$ cat src/rtl/alu_pkg.sv
// Shared definitions for the ALU arbiter slice: data width, opcodes,
// sequencer state encoding and the round-robin pick.
package alu_pkg;

   localparam int DATA_W = 32;

   localparam logic [3:0] OP_ADD = 4'b0000;
   localparam logic [3:0] OP_SUB = 4'b0001;
   localparam logic [3:0] OP_AND = 4'b0010;
   localparam logic [3:0] OP_OR  = 4'b0011;
   localparam logic [3:0] OP_NOT = 4'b0100;
   localparam logic [3:0] OP_SRA = 4'b1000;
   localparam logic [3:0] OP_SLL = 4'b1001;
   localparam logic [3:0] OP_SRL = 4'b1010;
   localparam logic [3:0] OP_ROL = 4'b1100;

   typedef enum logic [1:0] {
      IDLE = 2'd0,
      EXEC = 2'd1,
      RESP = 2'd2
   } state_e;

   // Winning requester ID; only meaningful when at least one request is up.
   function automatic logic rr_winner(input logic req0, input logic req1,
                                      input logic last_id);
      if (req0 && req1) return ~last_id;
      return req1;
   endfunction

endpackage

$ cat src/rtl/scc.sv
// Shared 32-bit ALU. Shift and rotate codes move A by one bit position;
// any undefined opcode behaves as addition.
module scc
   import alu_pkg::*;
(
   input  logic [DATA_W-1:0] A,
   input  logic [DATA_W-1:0] B,
   input  logic [3:0]        Op,
   output logic [DATA_W-1:0] Out,
   output logic              Zero
);

   always_comb begin
      // NOTE: Out gets a value before the case so no opcode path infers a latch.
      Out = A + B;
      case (Op)
         OP_ADD:  Out = A + B;
         OP_SUB:  Out = A - B;
         OP_AND:  Out = A & B;
         OP_OR:   Out = A | B;
         OP_NOT:  Out = ~A;
         OP_SRA:  Out = {A[DATA_W-1], A[DATA_W-1:1]};
         OP_SLL:  Out = {A[DATA_W-2:0], 1'b0};
         OP_SRL:  Out = {1'b0, A[DATA_W-1:1]};
         OP_ROL:  Out = {A[DATA_W-2:0], A[DATA_W-1]};
         default: Out = A + B;
      endcase
   end

   assign Zero = (Out == '0);

endmodule

$ cat src/rtl/alu_arbiter.sv
// Two-client round-robin arbiter and sequencer in front of the shared scc ALU:
// grant in IDLE, compute in EXEC, hold the response in RESP until accepted.
module alu_arbiter #(
   parameter int DATA_W = 32,
   parameter int OP_W   = 4
) (
   input  logic              Clk,
   input  logic              Reset,
   input  logic              Req0,
   input  logic [DATA_W-1:0] A0,
   input  logic [DATA_W-1:0] B0,
   input  logic [OP_W-1:0]   Op0,
   input  logic              Req1,
   input  logic [DATA_W-1:0] A1,
   input  logic [DATA_W-1:0] B1,
   input  logic [OP_W-1:0]   Op1,
   output logic              Gnt0,
   output logic              Gnt1,
   output logic              Resp_Valid,
   input  logic              Resp_Ready,
   output logic              Resp_Id,
   output logic [DATA_W-1:0] Resp_Out,
   output logic              Resp_Zero,
   output logic              Busy
);

   import alu_pkg::*;

   state_e            state_q, state_d;
   logic              last_id_q, last_id_d;
   logic [DATA_W-1:0] a_q, a_d;
   logic [DATA_W-1:0] b_q, b_d;
   logic [OP_W-1:0]   op_q, op_d;
   logic              id_q, id_d;
   logic              resp_id_q, resp_id_d;
   logic [DATA_W-1:0] resp_out_q, resp_out_d;
   logic              resp_zero_q, resp_zero_d;

   logic              win_id;
   logic              grant;
   logic [DATA_W-1:0] alu_out;
   logic              alu_zero_unused;

   // Reset gates the grant so no client believes it was served during reset.
   assign win_id = rr_winner(Req0, Req1, last_id_q);
   assign grant  = (state_q == IDLE) && (Req0 || Req1) && !Reset;
   assign Gnt0   = grant && !win_id;
   assign Gnt1   = grant &&  win_id;

   scc u_scc (
      .A    (a_q),
      .B    (b_q),
      .Op   (op_q),
      .Out  (alu_out),
      .Zero (alu_zero_unused)
   );

   always_comb begin
      state_d     = state_q;
      last_id_d   = last_id_q;
      a_d         = a_q;
      b_d         = b_q;
      op_d        = op_q;
      id_d        = id_q;
      resp_id_d   = resp_id_q;
      resp_out_d  = resp_out_q;
      resp_zero_d = resp_zero_q;
      case (state_q)
         IDLE: begin
            if (grant) begin
               a_d     = win_id ? A1  : A0;
               b_d     = win_id ? B1  : B0;
               op_d    = win_id ? Op1 : Op0;
               id_d    = win_id;
               state_d = EXEC;
            end
         end
         EXEC: begin
            resp_out_d  = alu_out;
            resp_zero_d = (alu_out == '0);
            resp_id_d   = id_q;
            state_d     = RESP;
         end
         RESP: begin
            if (Resp_Ready) begin
               last_id_d = resp_id_q;
               state_d   = IDLE;
            end
         end
         default: state_d = IDLE;
      endcase
   end

   always_ff @(posedge Clk) begin
      // NOTE: registers update with non-blocking assignments so every flop samples pre-edge values.
      if (Reset) begin
         state_q     <= IDLE;
         last_id_q   <= 1'b1;
         a_q         <= '0;
         b_q         <= '0;
         op_q        <= '0;
         id_q        <= 1'b0;
         resp_id_q   <= 1'b0;
         resp_out_q  <= '0;
         resp_zero_q <= 1'b0;
      end else begin
         state_q     <= state_d;
         last_id_q   <= last_id_d;
         a_q         <= a_d;
         b_q         <= b_d;
         op_q        <= op_d;
         id_q        <= id_d;
         resp_id_q   <= resp_id_d;
         resp_out_q  <= resp_out_d;
         resp_zero_q <= resp_zero_d;
      end
   end

   assign Resp_Valid = (state_q == RESP);
   assign Busy       = (state_q != IDLE);
   assign Resp_Id    = resp_id_q;
   assign Resp_Out   = resp_out_q;
   assign Resp_Zero  = resp_zero_q;

endmodule

$ cat config.mk
export PLATFORM = asap7
export DESIGN_NAME = alu_arbiter
export DESIGN_NICKNAME = d
export VERILOG_FILES = /design/src/rtl/alu_pkg.sv /design/src/rtl/scc.sv /design/src/rtl/alu_arbiter.sv
export SDC_FILE = /design/constraint.sdc
export NUM_CORES = 1
export LEC_CHECK = 0
export BUFFER_PORTS_ARGS = -buffer_cell BUFx2_ASAP7_75t_R
export CAP_MARGIN = 20
export CORE_MARGIN = 1
export CORE_UTILIZATION = 44
export CORNER = WC
export CTS_CLUSTER_SIZE = 28
export DETAILED_ROUTE_END_ITERATION = 6
export PLACE_DENSITY = 0.64
export SYNTH_ARGS = -nofsm -noshare
export SYNTH_HDL_FRONTEND = slang
export SYNTH_SLANG_ARGS = --single-unit
$ cat constraint.sdc
# times in ps, capacitances in fF
create_clock -name Clk -period 1370 [get_ports Clk]
set_clock_uncertainty 20 [all_clocks]
set_input_delay 205.5 -clock Clk [delete_from_list [all_inputs] [get_ports Clk]]
set_output_delay 205.5 -clock Clk [all_outputs]
set_load 2 [all_outputs]
== Word level (Yosys, flattened, before mapping) ==
Index checks and enable logic that the tools add are counted.

* Muxes and demuxes: 10
* Bitwise gates (word level): 4
* Equal/unequal tests: 12
* Add/subtract/negate cells: 2
* Reductions and logical operators: 14

{| class="wikitable"
|+ Operators by type and width
! operator !! count
|-
| $pmux 32 s8 || 1
|-
| $mux 32 || 2
|-
| $add 32x32->32 || 1
|-
| $and 32x32->32 || 1
|-
| $logic_not 32->1 || 1
|-
| $not 32->32 || 1
|-
| $or 32x32->32 || 1
|-
| $sub 32x32->32 || 1
|-
| $eq 4x4->1 const B || 4
|-
| $eq 4x2->1 const B || 2
|-
| $pmux 2 s3 || 1
|-
| $reduce_and 2->1 || 3
|-
| $logic_and 1x1->1 || 5
|-
| $eq 4x1->1 const B || 1
|-
| $eq 4x3->1 const B || 1
|-
| $mux 2 || 2
|-
| $mux 4 || 1
|-
| $mux 1 || 3
|-
| $eq 2x1->1 const B || 1
|-
| $eq 2x2->1 const B || 1
|-
| $logic_not 1->1 || 2
|-
| $logic_not 2->1 || 1
|-
| $ne 2x1->1 const B || 1
|-
| $ne 2x2->1 const B || 1
|-
| other kinds (3) || 3
|}

* Register bits: 106
* Bits of input ports: 141
* Logic and storage cells: 51
* Output and inout port bits: 38

== Longest topological paths before layout ==
Gate-level depths: netlist (run 1).

* Word-level depth: 5
* Depth in mapped cells: 21
* Depth with buffers taken out: 17

== Modules after synthesis ==
From an unflattened synthesis (run 1), not the netlist that was laid out.

* Cells, all modules: 1,486
* Area, all modules: 170.469 µm²

{| class="wikitable"
|+ By module, submodules not included
! module !! area each (µm²) !! instances !! cells an instance !! sequential area each (µm²)
|-
| scc || 93.312 || 1 || 859 || 0.000
|-
| alu_arbiter || 77.157 || 1 || 627 || 30.910
|}

== Worst setup path after synthesis (run 1) ==
OpenSTA, ideal clock, no wires.

* Path type: flip-flop to flip-flop
* Start: reg op_q[2]
* End: reg resp_zero_q, in the netlist Resp_Zero
* Data required time: 1,321.4 ps
* Arrival time: 942.1 ps
* Period minus slack after synthesis: 990.7 ps
* Path buffers: 3
* Library setup time: 28.6 ps
* Stages on the path, launching flop included: 21
* Path slack: 379.3 ps
* Cell sequence: DFFHQNx1 > BUFx6f > NAND2x2 > OR3x1 > BUFx6f > BUFx12f > AND2x2 > XNOR2x2 > FAx1 > AND3x1 > OA211x2 > NOR3x2 > OR4x1 > AO211x2 > OA211x2 > OA221x2 > XNOR2x2 > OA211x2 > AND5x1 > AND5x1 > AO31x2

* Longest elaborated chain between the ends: 3
* Elaborated cells on any way between the ends: 10
* Classes of those cells: 8 x eq/ne; 1 x mux; 1 x reduce/logical

{| class="wikitable"
|+ Ends and longest elaborated chain
! element !! RTL line !! text
|-
| from (decl) || alu_arbiter.sv:33 || <nowiki>logic [OP_W-1:0] op_q, op_d;</nowiki>
|-
| from (signal assigned) || alu_arbiter.sv:111 || <nowiki>op_q <= op_d;</nowiki>
|-
| $eq 4x1->1 (tied with other cells) || scc.sv:16 || <nowiki>case (Op)</nowiki>
|-
| $pmux 32 s8 (*) || scc.sv:16 ||
|-
| $logic_not 32->1 (*) || n/a ||
|-
| to (signal assigned) || alu_arbiter.sv:115 || <nowiki>resp_zero_q <= resp_zero_d;</nowiki>
|-
| to (decl) || alu_arbiter.sv:37 || <nowiki>logic resp_zero_q, resp_zero_d;</nowiki>
|}

Every way passes the cells marked *; elsewhere a longest branch is shown, timed or not.
A chain may end at the register's enable or synchronous reset.

== Worst setup path in the final report (run 1) ==
* Start: reg b_q[1]
* End: reg resp_zero_q, in the netlist Resp_Zero

* Longest elaborated chain between the ends: 3
* Elaborated cells on any way between the ends: 6
* Classes of those cells: 2 x add/sub; 1 x mux; 2 x bitwise; 1 x reduce/logical

{| class="wikitable"
|+ Ends and longest elaborated chain
! element !! RTL line !! text
|-
| from (decl) || alu_arbiter.sv:32 || <nowiki>logic [DATA_W-1:0] b_q, b_d;</nowiki>
|-
| from (signal assigned) || alu_arbiter.sv:100 || <nowiki>b_q <= '0;</nowiki>
|-
| from (signal assigned) || alu_arbiter.sv:110 || <nowiki>b_q <= b_d;</nowiki>
|-
| $add 32x32->32 (tied with other cells) || scc.sv:17, scc.sv:26 ||
|-
| $pmux 32 s8 (*) || scc.sv:16 ||
|-
| $logic_not 32->1 (*) || n/a ||
|}

Marks and branches as above.

==> metrics.md, run 1 <==
| Metric | Value |
|---|---|
| Status | `finished, final reports clean` |
| RSZ-0062 raised after global routing | `no` |
| Int Power | `0.208 mW` |
| Residual DRC | `0` |
| # clock sinks | `106` |
| ANT cells | `0` |
| Via count | `12,900` |
| Clk pwr share | `12.0%` |
| Crit path time final | `1113 ps` |
| Global Route Usage Sum | `10.1%` |
| Placer Congestion | `0.605` |
| Placed Area | `168 um^2` |
| WS Path Type | `reg -> reg` |
| Clock transition at the registers of the reported paths | `48 ps` |
| Switch Pwr | `0.142 mW` |
| Worst vdd ir | `0.000549 V` |
| Die W | `21.5 um` |
| Crit path max fanout | `24` |
| Hold Crit Class | `reg -> reg` |
| Chip height | `21.5 um` |
| Seq/Total Area, Yosys | `18.4%` |
| Finished Cell Area | `170 um^2` |
| Post-CTS Resized | `0` |
| WL final | `3980 um` |
| DRT iter0 DRCs | `400` |
| Hold Slack | `65.9 ps` |
| Vias/cell | `8.25` |
| Register share of total power | `29.5%` |
| Die Area | `463 um^2` |
| Syn Nets | `1,590` |
| WL M2 | `1800 um` |
| Max Buffers Root-to-Sink | `2` |
| Kind of end point of the critical path | `register` |
| Worst skew pair latency | `104 ps` |
| Worst slew margin | `18.3%` |
| Remaining antenna violation count | `0` |
| Global-route wire length before repair | `6050 um` |
| TritonCTS Buffers | `9` |
| Power per cell area | `2070 nW/um^2` |
| Synth unique cells | `53` |
| Final Slew Violations | `0` |
| Fraction of layout cells with a size suffix above 1 | `50.6%` |
| CTS root buf | `BUFx4` |
| Least-Margin Pin Slew | `262 ps` |
| Initial core utilization | `44.3%` |
| Hold-fix buffers at CTS | `0` |
| Dominant cells by area after synthesis | `DFFHQNx1 (18%), BUFx2 (9.3%), OA211x2 (9.2%)` |
| R2R depth | `13` |
| 1st-pass router iterations | `4` |
| Nets | `1,560` |
| Vias in the first global route | `11,200` |
| Core area | `379 um^2` |
| Commonest non-fill, non-tap cell in the layout | `BUFx2` |
| Hold depth | `1` |
| Comb pwr share | `58.6%` |
| Crit share post-route | `81.3%` |
| DP HPWL | `3090 um` |
| Yosys warnings | `1` |
| Top layer in use | `M5` |
| Largest net degree at the start of global routing | `79` |
| Area leader, netlist | `DFFHQNx1` |
| Number of port buffers | `178` |
| Worst EP required | `1432 ps` |
| Avg Inst Size Synth | `0.116 um^2` |
| Final setup violation count | `0` |
| LEAKAGE | `1950 nW` |
| Area growth syn-to-layout | `1.27%` |
| Row cnt | `72` |
| Critical Path AT | `1176 ps` |
| M3 WL | `1660 um` |
| Sw frac | `40.3%` |
| Postcts setup bufs | `0` |
| Worst setup SP type | `register` |
| Mapped Area | `168 um^2` |
| Commonest non-fill, non-tap cells in the layout | `BUFx2 (191), NAND2x1 (136), OA211x2 (132), AO21x1 (126), AND2x2 (117)` |
| Setup TNS | `0 ps` |
| Syn Inst Count | `1,448` |
| CTS tree | `done` |
| Yosys top cell area share | `18.4%` |
| DR WL/cell | `2.54 um` |
| IO Count | `179` |
| Count of final hold-check violations | `0` |
| Remaining Overflow, GRT | `0` |
| Max cap viols | `0` |
| CTS H-tree depth | `3` |
| Max Clock Freq | `0.898 GHz` |
| M4 wire length | `437 um` |
| Yosys reg bits | `106` |
## final cells by class
type,count,area [um^2]
tap,144,4.20
sequential,106,30.9
fill,2037,209
inverter,87,3.83
multi-input combinational,1020,115
clock inverter,4,0.408
timing repair buffer,194,14.3
clock buffer,12,1.40
## through the flow
step                      std cells  worst slack, ps  power (mW)  utilization (%)
after floorplan                1448              379       0.296                -
after global placement         1551              288       0.310             44.3
after detailed placement       1551              277       0.311             44.3
after CTS                      1567              269       0.352             44.8
after global routing           1567              232       0.365             44.8
final                          1567              257       0.351             44.8
## cells in the mapped netlist (all sizes together)
master,n
NAND3,14
AO33,5
AO32,12
NOR3,4
AO31,4
MAJ,37
AO221,8
AO222,2
OA21,39
XNOR2,57
XOR2,17
AOI211,16
OAI21,17
AND3,41
AOI221,4
AND5,11
AND2,119
NOR2,18
OA221,1
AO22,3
OA31,8
NAND2,138
OA22,9
AND4,23
OR4,14
OA33,3
AO21,130
OR2,27
INV,87
AOI21,11
OA222,26
AOI22,7
OA211,132
DFFHQN,106
FA,1
BUF,235
OAI22,4
AO211,11
OR3,46
OR5,1
## critical path, cell delays in order (launching register included)
cell and delay, ps:
DFFHQNx1 159, AND4x2 151, AND3x1 151, AO33x2 84, XOR2x2 50, XNOR2x2 66
OR4x1 67, OR2x2 40, OA221x2 51, XNOR2x2 44, OA211x2 41, AND5x1 62
AND5x1 63, AO31x2 32
## power by group through the flow
stage	Clock [mW]	Combinational (mW)	Sequential, mW
finish	0.0421	0.206	0.104
global route	0.0451	0.215	0.105
CTS	0.0433	0.205	0.103
detailed placement	0	0.205	0.106
global placement	0	0.204	0.106
floorplan	0	0.204	0.0925
## registers in the layout (all words and copies together) (netlist names)
| signal | flops |
|---|---|
| last_id_q | 1 |
| Resp_Zero | 1 |
| op_q | 4 |
| a_q | 32 |
| Resp_Id | 1 |
| Resp_Out | 32 |
| state_q | 2 |
| id_q | 1 |
| b_q | 32 |
## routing by layer
layer | up-vias | global-route usage, %
M7 | - | 0
M6 | 0 | 0
M5 | 0 | 1.91
M4 | 89 | 3.09
M3 | 839 | 16.9
M2 | 6979 | 28.0
M1 | 5016 | -
## logic make-up (layout without fill, tap and decap cells)
kind of cell               Yosys count  in the layout  synth area share [%]
and+or+nand+nor                    456            456                  25.5
AOI/OAI and AO/OA                  452            452                  32.8
adders and majority gates           38             38                  3.02
xor gates and xnor gates            74             74                  7.08
DFF                                106            106                  18.4
buffers and inverters              322            297                  13.1
## worst paths after layout
kind              slack [ps]           end    startpoint
hold reg to reg           66  Resp_Out[29]  Resp_Out[29]
setup / recovery         257     Resp_Zero        b_q[1]
setup reg to reg         257     Resp_Zero        b_q[1]
hold / removal            66  Resp_Out[29]  Resp_Out[29]
Note: power is estimated with default switching activity, not from simulation.
==> inputs of run 2 (changes only) <==
ABC_AREA = 1   (was unset)
clock period = 1050 ps   (was 1370 ps; I/O delays follow)
==> run 2 against run 1 <==
Effect of this change:
- critical path type unchanged
- total power grew 16%
- sequential power increased by 13%
- largest power group unchanged
- critical path depth up 8
- via count rose by 5.5%
- clock-buffer cell count unchanged
- critical endpoint unchanged
==> metrics.md, run 2 <==
| Metric | Value |
|---|---|
| Crit path max fanout | `20 (-17%)` |
| Critical Path AT | `1031 ps (-144 ps)` |
| Vias/cell | `7.58 (-8.1%)` |
| Crit share post-route | `92.2% (+11 points)` |
| Worst setup SP type | `register` |
| Most used cell along the critical path | `NAND2x1` |
| CTS H-tree depth | `3 (unchanged)` |
| WL final | `4390 um (+10%)` |
| IO Count | `179 (unchanged)` |
| CP max stage delay | `152 ps (-7 ps)` |
| Fin worst setup slack | `81.5 ps (-175 ps)` |
| Commonest non-fill, non-tap cells in the layout | `INVx1 (196), BUFx2 (191), NOR2x1 (185), NAND2x1 (172), AOI21x1 (156)` |
| Hold Crit Class | `in -> reg` |
| Setup slack at placement | `110 ps (-167 ps)` |
| Worst slew margin | `17.0% (-1.2 points)` |
| Yosys reg bits | `106 (unchanged)` |
| Postcts setup bufs | `0 (unchanged)` |
| CTS root buf | `BUFx4` |
| Max cap viols | `0 (unchanged)` |
| Fraction of layout cells with a size suffix above 1 | `27.7% (-23 points)` |
| Nets | `1,791 (+15%)` |
| DR WL/cell | `2.44 um (-4.1%)` |
| Row cnt | `72 (unchanged)` |
| Max Buffers Root-to-Sink | `2 (unchanged)` |
| Largest net degree at the start of global routing | `53 (-33%)` |
| Worst EP required | `1113 ps (-319 ps)` |
| Die Area | `466 um^2 (+0.47%)` |
| Core area | `380 um^2 (+0.28%)` |
| TritonCTS Buffers | `9 (unchanged)` |
| Placer Congestion | `0.613 (+1.2%)` |
| Vias in the first global route | `12,200 (+9.0%)` |
| Crit path time final | `968 ps (-145 ps)` |
| Hold-fix buffers at CTS | `0 (unchanged)` |
| LEAKAGE | `2180 nW (+12%)` |
| Seq/Total Area, Yosys | `18.3% (-0.096 points)` |
| Synth unique cells | `42 (-21%)` |
| Setup TNS | `0 ps (unchanged)` |
| Area leader, netlist | `DFFHQNx1` |
| Avg Inst Size Synth | `0.110 um^2 (-5.2%)` |
| Least-Margin Pin Slew | `265 ps (+3.95 ps)` |
| Yosys warnings | `1 (unchanged)` |
| Area growth syn-to-layout | `7.42%` |
| Most common cell in the netlist | `INVx1` |
| Kind of end point of the critical path | `register` |
| Commonest non-fill, non-tap cell in the layout | `INVx1` |
| Power per cell area | `2250 nW/um^2 (+8.7%)` |
| DRT iter0 DRCs | `316 (-21%)` |
| Final Slew Violations | `0 (unchanged)` |
| Status | `finished, final reports clean` |
| Count of final hold-check violations | `0 (unchanged)` |
| Fillers | `2,084 (+2.3%)` |
| Global-route wire length before repair | `6600 um (+9.1%)` |
| Clock transition at the registers of the reported paths | `51 ps (+2 ps)` |
| ANT cells | `0 (unchanged)` |
| # clock sinks | `106 (unchanged)` |
| Via count | `13,600 (+5.5%)` |
| Mapped Area | `169 um^2 (+0.52%)` |
| Worst vdd ir | `0.000828 V (+51%)` |
| Final setup violation count | `0 (unchanged)` |
| Global Route Usage Sum | `11.4% (+1.2 points)` |
| Die W | `21.6 um (+0.24%)` |
| Max Clock Freq | `1.03 GHz (+15%)` |
| Crit path max-delay cell type | `DFFHQNx1` |
| Syn Nets | `1,677 (+5.5%)` |
| WS Path Type | `reg -> reg` |
| Residual DRC | `0 (unchanged)` |
| CP cell instances | `NOR2x2 > NAND2x2 > BUFx2 > NAND3x1 > NAND2x1 > NOR2x1 > NOR2x1 > NAND2x1 > NOR2x1 > OAI21x1 > OAI21x1 > NAND2x1 > NAND2x1 > NAND2x2 > NAND2x1 > AOI21x1 > AOI21x1 > NAND3x1 > NOR2x1 > NAND3x1 > AOI21x1` |
| 1st-pass router iterations | `6 (+2)` |
| Yosys top cell area share | `18.3% (-0.096 points)` |
| DP HPWL | `3690 um (+19%)` |
| Chip height | `21.6 um (+0.24%)` |
| Remaining Overflow, GRT | `0 (unchanged)` |
| Ys flop type | `DFFHQNx1` |
| Syn Inst Count | `1,535 (+6.0%)` |
| Worst skew pair latency | `105 ps (about the same)` |
| Initial core utilization | `44.4% (+0.11 points)` |
| RSZ-0062 raised after global routing | `no` |
| CTS tree | `done` |
| Post-CTS Resized | `0 (unchanged)` |
| Dominant cells by area after synthesis | `DFFHQNx1 (18%), AOI21x1 (11%), NOR2x1 (9.6%)` |
| Synth async-reset ratio | `0% (unchanged)` |
| Remaining antenna violation count | `0 (unchanged)` |
| Number of port buffers | `178 (unchanged)` |
| Post-synth top cells | `INVx1 (199), NOR2x1 (185), NAND2x1 (172)` |
[run 2: power breakdown]
part	internal, mW	leakage [nW]	switching [mW]	total [mW]
sequential	0.106	285	0.0117	0.118
combinational	0.0900	1870	0.145	0.237
clock	0.0178	27.0	0.0352	0.0530
[run 2: layout make-up]
class | count | area, um^2 | share of cell area, %
Multi-Input combinational cell | 1130 | 121 | 66.7
Sequential cell | 106 | 30.9 | 17.1
Timing Repair Buffer | 195 | 14.3 | 7.89
Inverter | 207 | 9.24 | 5.10
Tap cell | 144 | 4.20 | 2.32
Clock buffer | 12 | 1.22 | 0.676
Clock inverter | 4 | 0.423 | 0.233
[run 2: cells by family after synthesis]
logic type,Yosys count,share of synthesized area (%)
and+or+nand+nor,583,33.0
AOI/OAI and AO/OA,510,35.3
buffers and inverters,299,10.0
DFF,106,18.3
xor gates and xnor gates,21,2.01
adders and majority gates,16,1.29
[run 2: worst max-delay path: cells and delay by family, from the launching register on]
| kind | cells | cell delay (ps) |
|---|---|---|
| AO/OA/AOI/OAI | 5 | 143 |
| AND/OR/NAND/NOR | 15 | 531 |
| flip-flops | 1 | 152 |
| buffers and inverters | 1 | 87 |
[run 2: path summary, 6_finish.rpt]
path	from	end	slack, ps	cells after the start
setup / recovery	op_q[0]	Resp_Zero	82	21
hold / removal	Resp_Ready	last_id_q	73	3
setup reg to reg	op_q[0]	Resp_Zero	82	21
hold reg to reg	Resp_Out[9]	Resp_Out[9]	79	2
[run 2: metal layers]
metal / global-route usage, % / routed length (um) / vias up
M7: 0 / 0 / -
M6: 0 / 6 / 0
M3: 19.7 / 1840 / 902
M5: 2.11 / 85 / 2
M2: 29.9 / 1890 / 7277
M4: 4.16 / 561 / 77
M1: - / - / 5374
[run 2: metrics by stage]
stage | instances | utilization [%] | area [um^2] | total power, mW | hold slack (ps)
2_1_floorplan | 1535 | - | 169 | 0.326 | 75.1
3_3_place_gp | 1782 | 47.2 | 179 | 0.356 | 78.0
3_5_place_dp | 1782 | 47.2 | 179 | 0.358 | 78.4
4_1_cts | 1798 | 47.7 | 181 | 0.408 | 69.0
5_1_grt | 1798 | 47.7 | 181 | 0.424 | 65.2
6_report | 1798 | 47.7 | 181 | 0.407 | 73.2
==> inputs of run 3 (changes only) <==
ABC_AREA = unset   (was 1)
==> run 3 against run 2 <==
Effect of this change:
- total power increased by 16%
- fmax decreased by 4.0%
- non-clock buffer count is 13 higher
- via count down 4.7%
- final cell count fell by 12%
- setup slack got worse by 40 ps
==> metrics.md, run 3 (synthesized netlist as in run 1, its figures left out) <==
| Metric | Value |
|---|---|
| Status | `finished, final reports clean` |
| CTS tree | `done` |
| Crit share post-route | `96.0% (+3.8 points)` |
| Worst skew pair latency | `106 ps (about the same)` |
| Vias in the first global route | `11,300 (-8.1%)` |
| Worst setup path endpoint | `Resp_Zero` |
| Clock transition at the registers of the reported paths | `52 ps (about the same)` |
| Count of final hold-check violations | `0 (unchanged)` |
| Commonest non-fill, non-tap cell in the layout | `BUFx2` |
| Worst EP required | `1116 ps (+3 ps)` |
| Fraction of layout cells with a size suffix above 1 | `51.1% (+23 points)` |
| Crit path time final | `1009 ps (+40.0 ps)` |
| Fin worst setup slack | `41.5 ps (-40.0 ps)` |
| CTS H-tree depth | `3 (unchanged)` |
| Final Slew Violations | `0 (unchanged)` |
| Postcts setup bufs | `0 (unchanged)` |
| 1st-pass router iterations | `4 (-2)` |
| Flop-to-flop setup slack | `41 ps (-40 ps)` |
| Chip height | `21.5 um (-0.24%)` |
| Hold depth | `1 (-2)` |
| Max Clock Freq | `0.992 GHz (-4.0%)` |
| Fillers | `2,014 (-3.4%)` |
| Worst hold start | `Resp_Out[13]` |
| Max Buffers Root-to-Sink | `2 (unchanged)` |
| Largest net degree at the start of global routing | `80 (+51%)` |
| TritonCTS Buffers | `9 (unchanged)` |
| DRT iter0 DRCs | `475 (+50%)` |
| LEAKAGE | `1980 nW (-8.8%)` |
| Die Area | `463 um^2 (-0.47%)` |
| Hold Crit Class | `reg -> reg` |
| Commonest non-fill, non-tap cells in the layout | `BUFx2 (203), NAND2x1 (136), OA211x2 (132), AO21x1 (126), AND2x2 (117)` |
| Via count | `13,000 (-4.7%)` |
| Vias/cell | `8.21 (+8.3%)` |
| Crit path launch | `op_q[3]` |
| WS Path Type | `reg -> reg` |
| R2R depth | `15 (-29%)` |
| Residual DRC | `0 (unchanged)` |
| Finished Cell Area | `172 um^2 (-5.2%)` |
| Setup TNS | `0 ps (unchanged)` |
| Total chip power | `0.473 mW (+16%)` |
| Final setup violation count | `0 (unchanged)` |
| Area growth syn-to-layout | `2.39%` |
| Crit path max fanout | `23 (+15%)` |
| Hold Slack | `65.4 ps (-7.77 ps)` |
| R2R Path End | `Resp_Zero` |
| Least-Margin Pin Slew | `251 ps (-14.5 ps)` |
| Flip-flop and latch area | `30.9 um^2 (about the same)` |
| ANT cells | `0 (unchanged)` |
| R2R Path Start | `op_q[3]` |
| CTS root buf | `BUFx4` |
| Row cnt | `72 (unchanged)` |
| Placed Area | `169 um^2 (-5.8%)` |
| Setup slack at placement | `56.4 ps (-53.2 ps)` |
| Core area | `379 um^2 (-0.28%)` |
| Global-route wire length before repair | `6060 um (-8.1%)` |
| Initial core utilization | `44.3% (-0.11 points)` |
| Die W | `21.5 um (-0.24%)` |
| Worst slew margin | `21.6% (+4.5 points)` |
| Critical Path AT | `1075 ps (+43 ps)` |
| WL final | `3990 um (-9.0%)` |
| Remaining Overflow, GRT | `0 (unchanged)` |
| Post-CTS Resized | `0 (unchanged)` |
| Power per cell area | `2760 nW/um^2 (+23%)` |
| DP HPWL | `3120 um (-16%)` |
| Nets | `1,574 (-12%)` |
| DR WL/cell | `2.52 um (+3.5%)` |
| Max cap viols | `0 (unchanged)` |
| Number of port buffers | `178 (unchanged)` |
| Hold-fix buffers at CTS | `0 (unchanged)` |
| Kind of end point of the critical path | `register` |
| Remaining antenna violation count | `0 (unchanged)` |
| # clock sinks | `106 (unchanged)` |
| Global Route Usage Sum | `10.2% (-1.2 points)` |
| Area of the multi-input gates | `115 um^2 (-5.0%)` |
| Placer Congestion | `0.585 (-4.5%)` |
| Worst setup SP type | `register` |
| IO Count | `179 (unchanged)` |
| Worst vdd ir | `0.000937 V (+13%)` |
| RSZ-0062 raised after global routing | `no` |
[run 3: cell count changes in the layout (fill, tap and decap cells not counted), moves of 22 or more]
cell and delta:
AO21x1 +60, AO221x1 -62, INVx1 -110, NAND2x1 -36, NOR2x1 -167, XNOR2x2 +55, OAI21x1 -99, OA222x2 +26
AOI21x1 -145, OR3x1 +30, OR2x2 +22, MAJx2 +22, OA211x2 +124
[run 3: worst min path at each step]
| stage | end | slack (ps) |
|---|---|---|
| 3_3_place_gp | Resp_Out[13] | 66 |
| 3_5_place_dp | Resp_Out[13] | 66 |
| 6_report | Resp_Out[13] | 65 |
| 5_1_grt | state_q[1] | 64 |
| 4_1_cts | state_q[1] | 65 |
| 2_1_floorplan | Resp_Out[13] | 62 |
[run 3: per-layer routing]
layer	routed length, um	share of wire, %	track usage (%)
M5	84	2.1	1.83
M7	0	0	0
M2	1820	46	28.2
M4	449	11	3.05
M3	1640	41	17.1
M6	0	0	0
[run 3: cell type report]
class	instances	area share [%]
Multi-Input combinational cell	1020	66.9
Sequential cell	106	18.0
Timing Repair Buffer	208	8.90
Tap cell	144	2.44
Inverter	87	2.23
Clock buffer	13	1.23
Clock inverter	3	0.314
[run 3: through the flow]
step	std cells	util [%]
floorplan	1448	-
global placement	1565	44.6
detailed placement	1565	44.6
CTS	1581	45.3
global route	1581	45.3
finish	1581	45.3
[run 3: critical path, stage by stage (launching register included)]
cell      delay, ps
DFFHQNx1        100
BUFx2            61
AND2x4           56
AND3x2           94
BUFx3            89
AO21x1           47
XNOR2x2          65
OR2x2            43
OR3x1            61
AND3x1           37
OAI21x1          19
AND4x1           59
AND5x1           64
AND5x1           63
AND5x1           65
AO31x2           32
[run 3: report_power, final]
part | switching [mW] | internal, mW | total [mW]
clock network | 0.0356 | 0.0335 | 0.0691
registers | 0.0215 | 0.111 | 0.132
logic | 0.130 | 0.140 | 0.272
total | 0.187 | 0.284 | 0.473
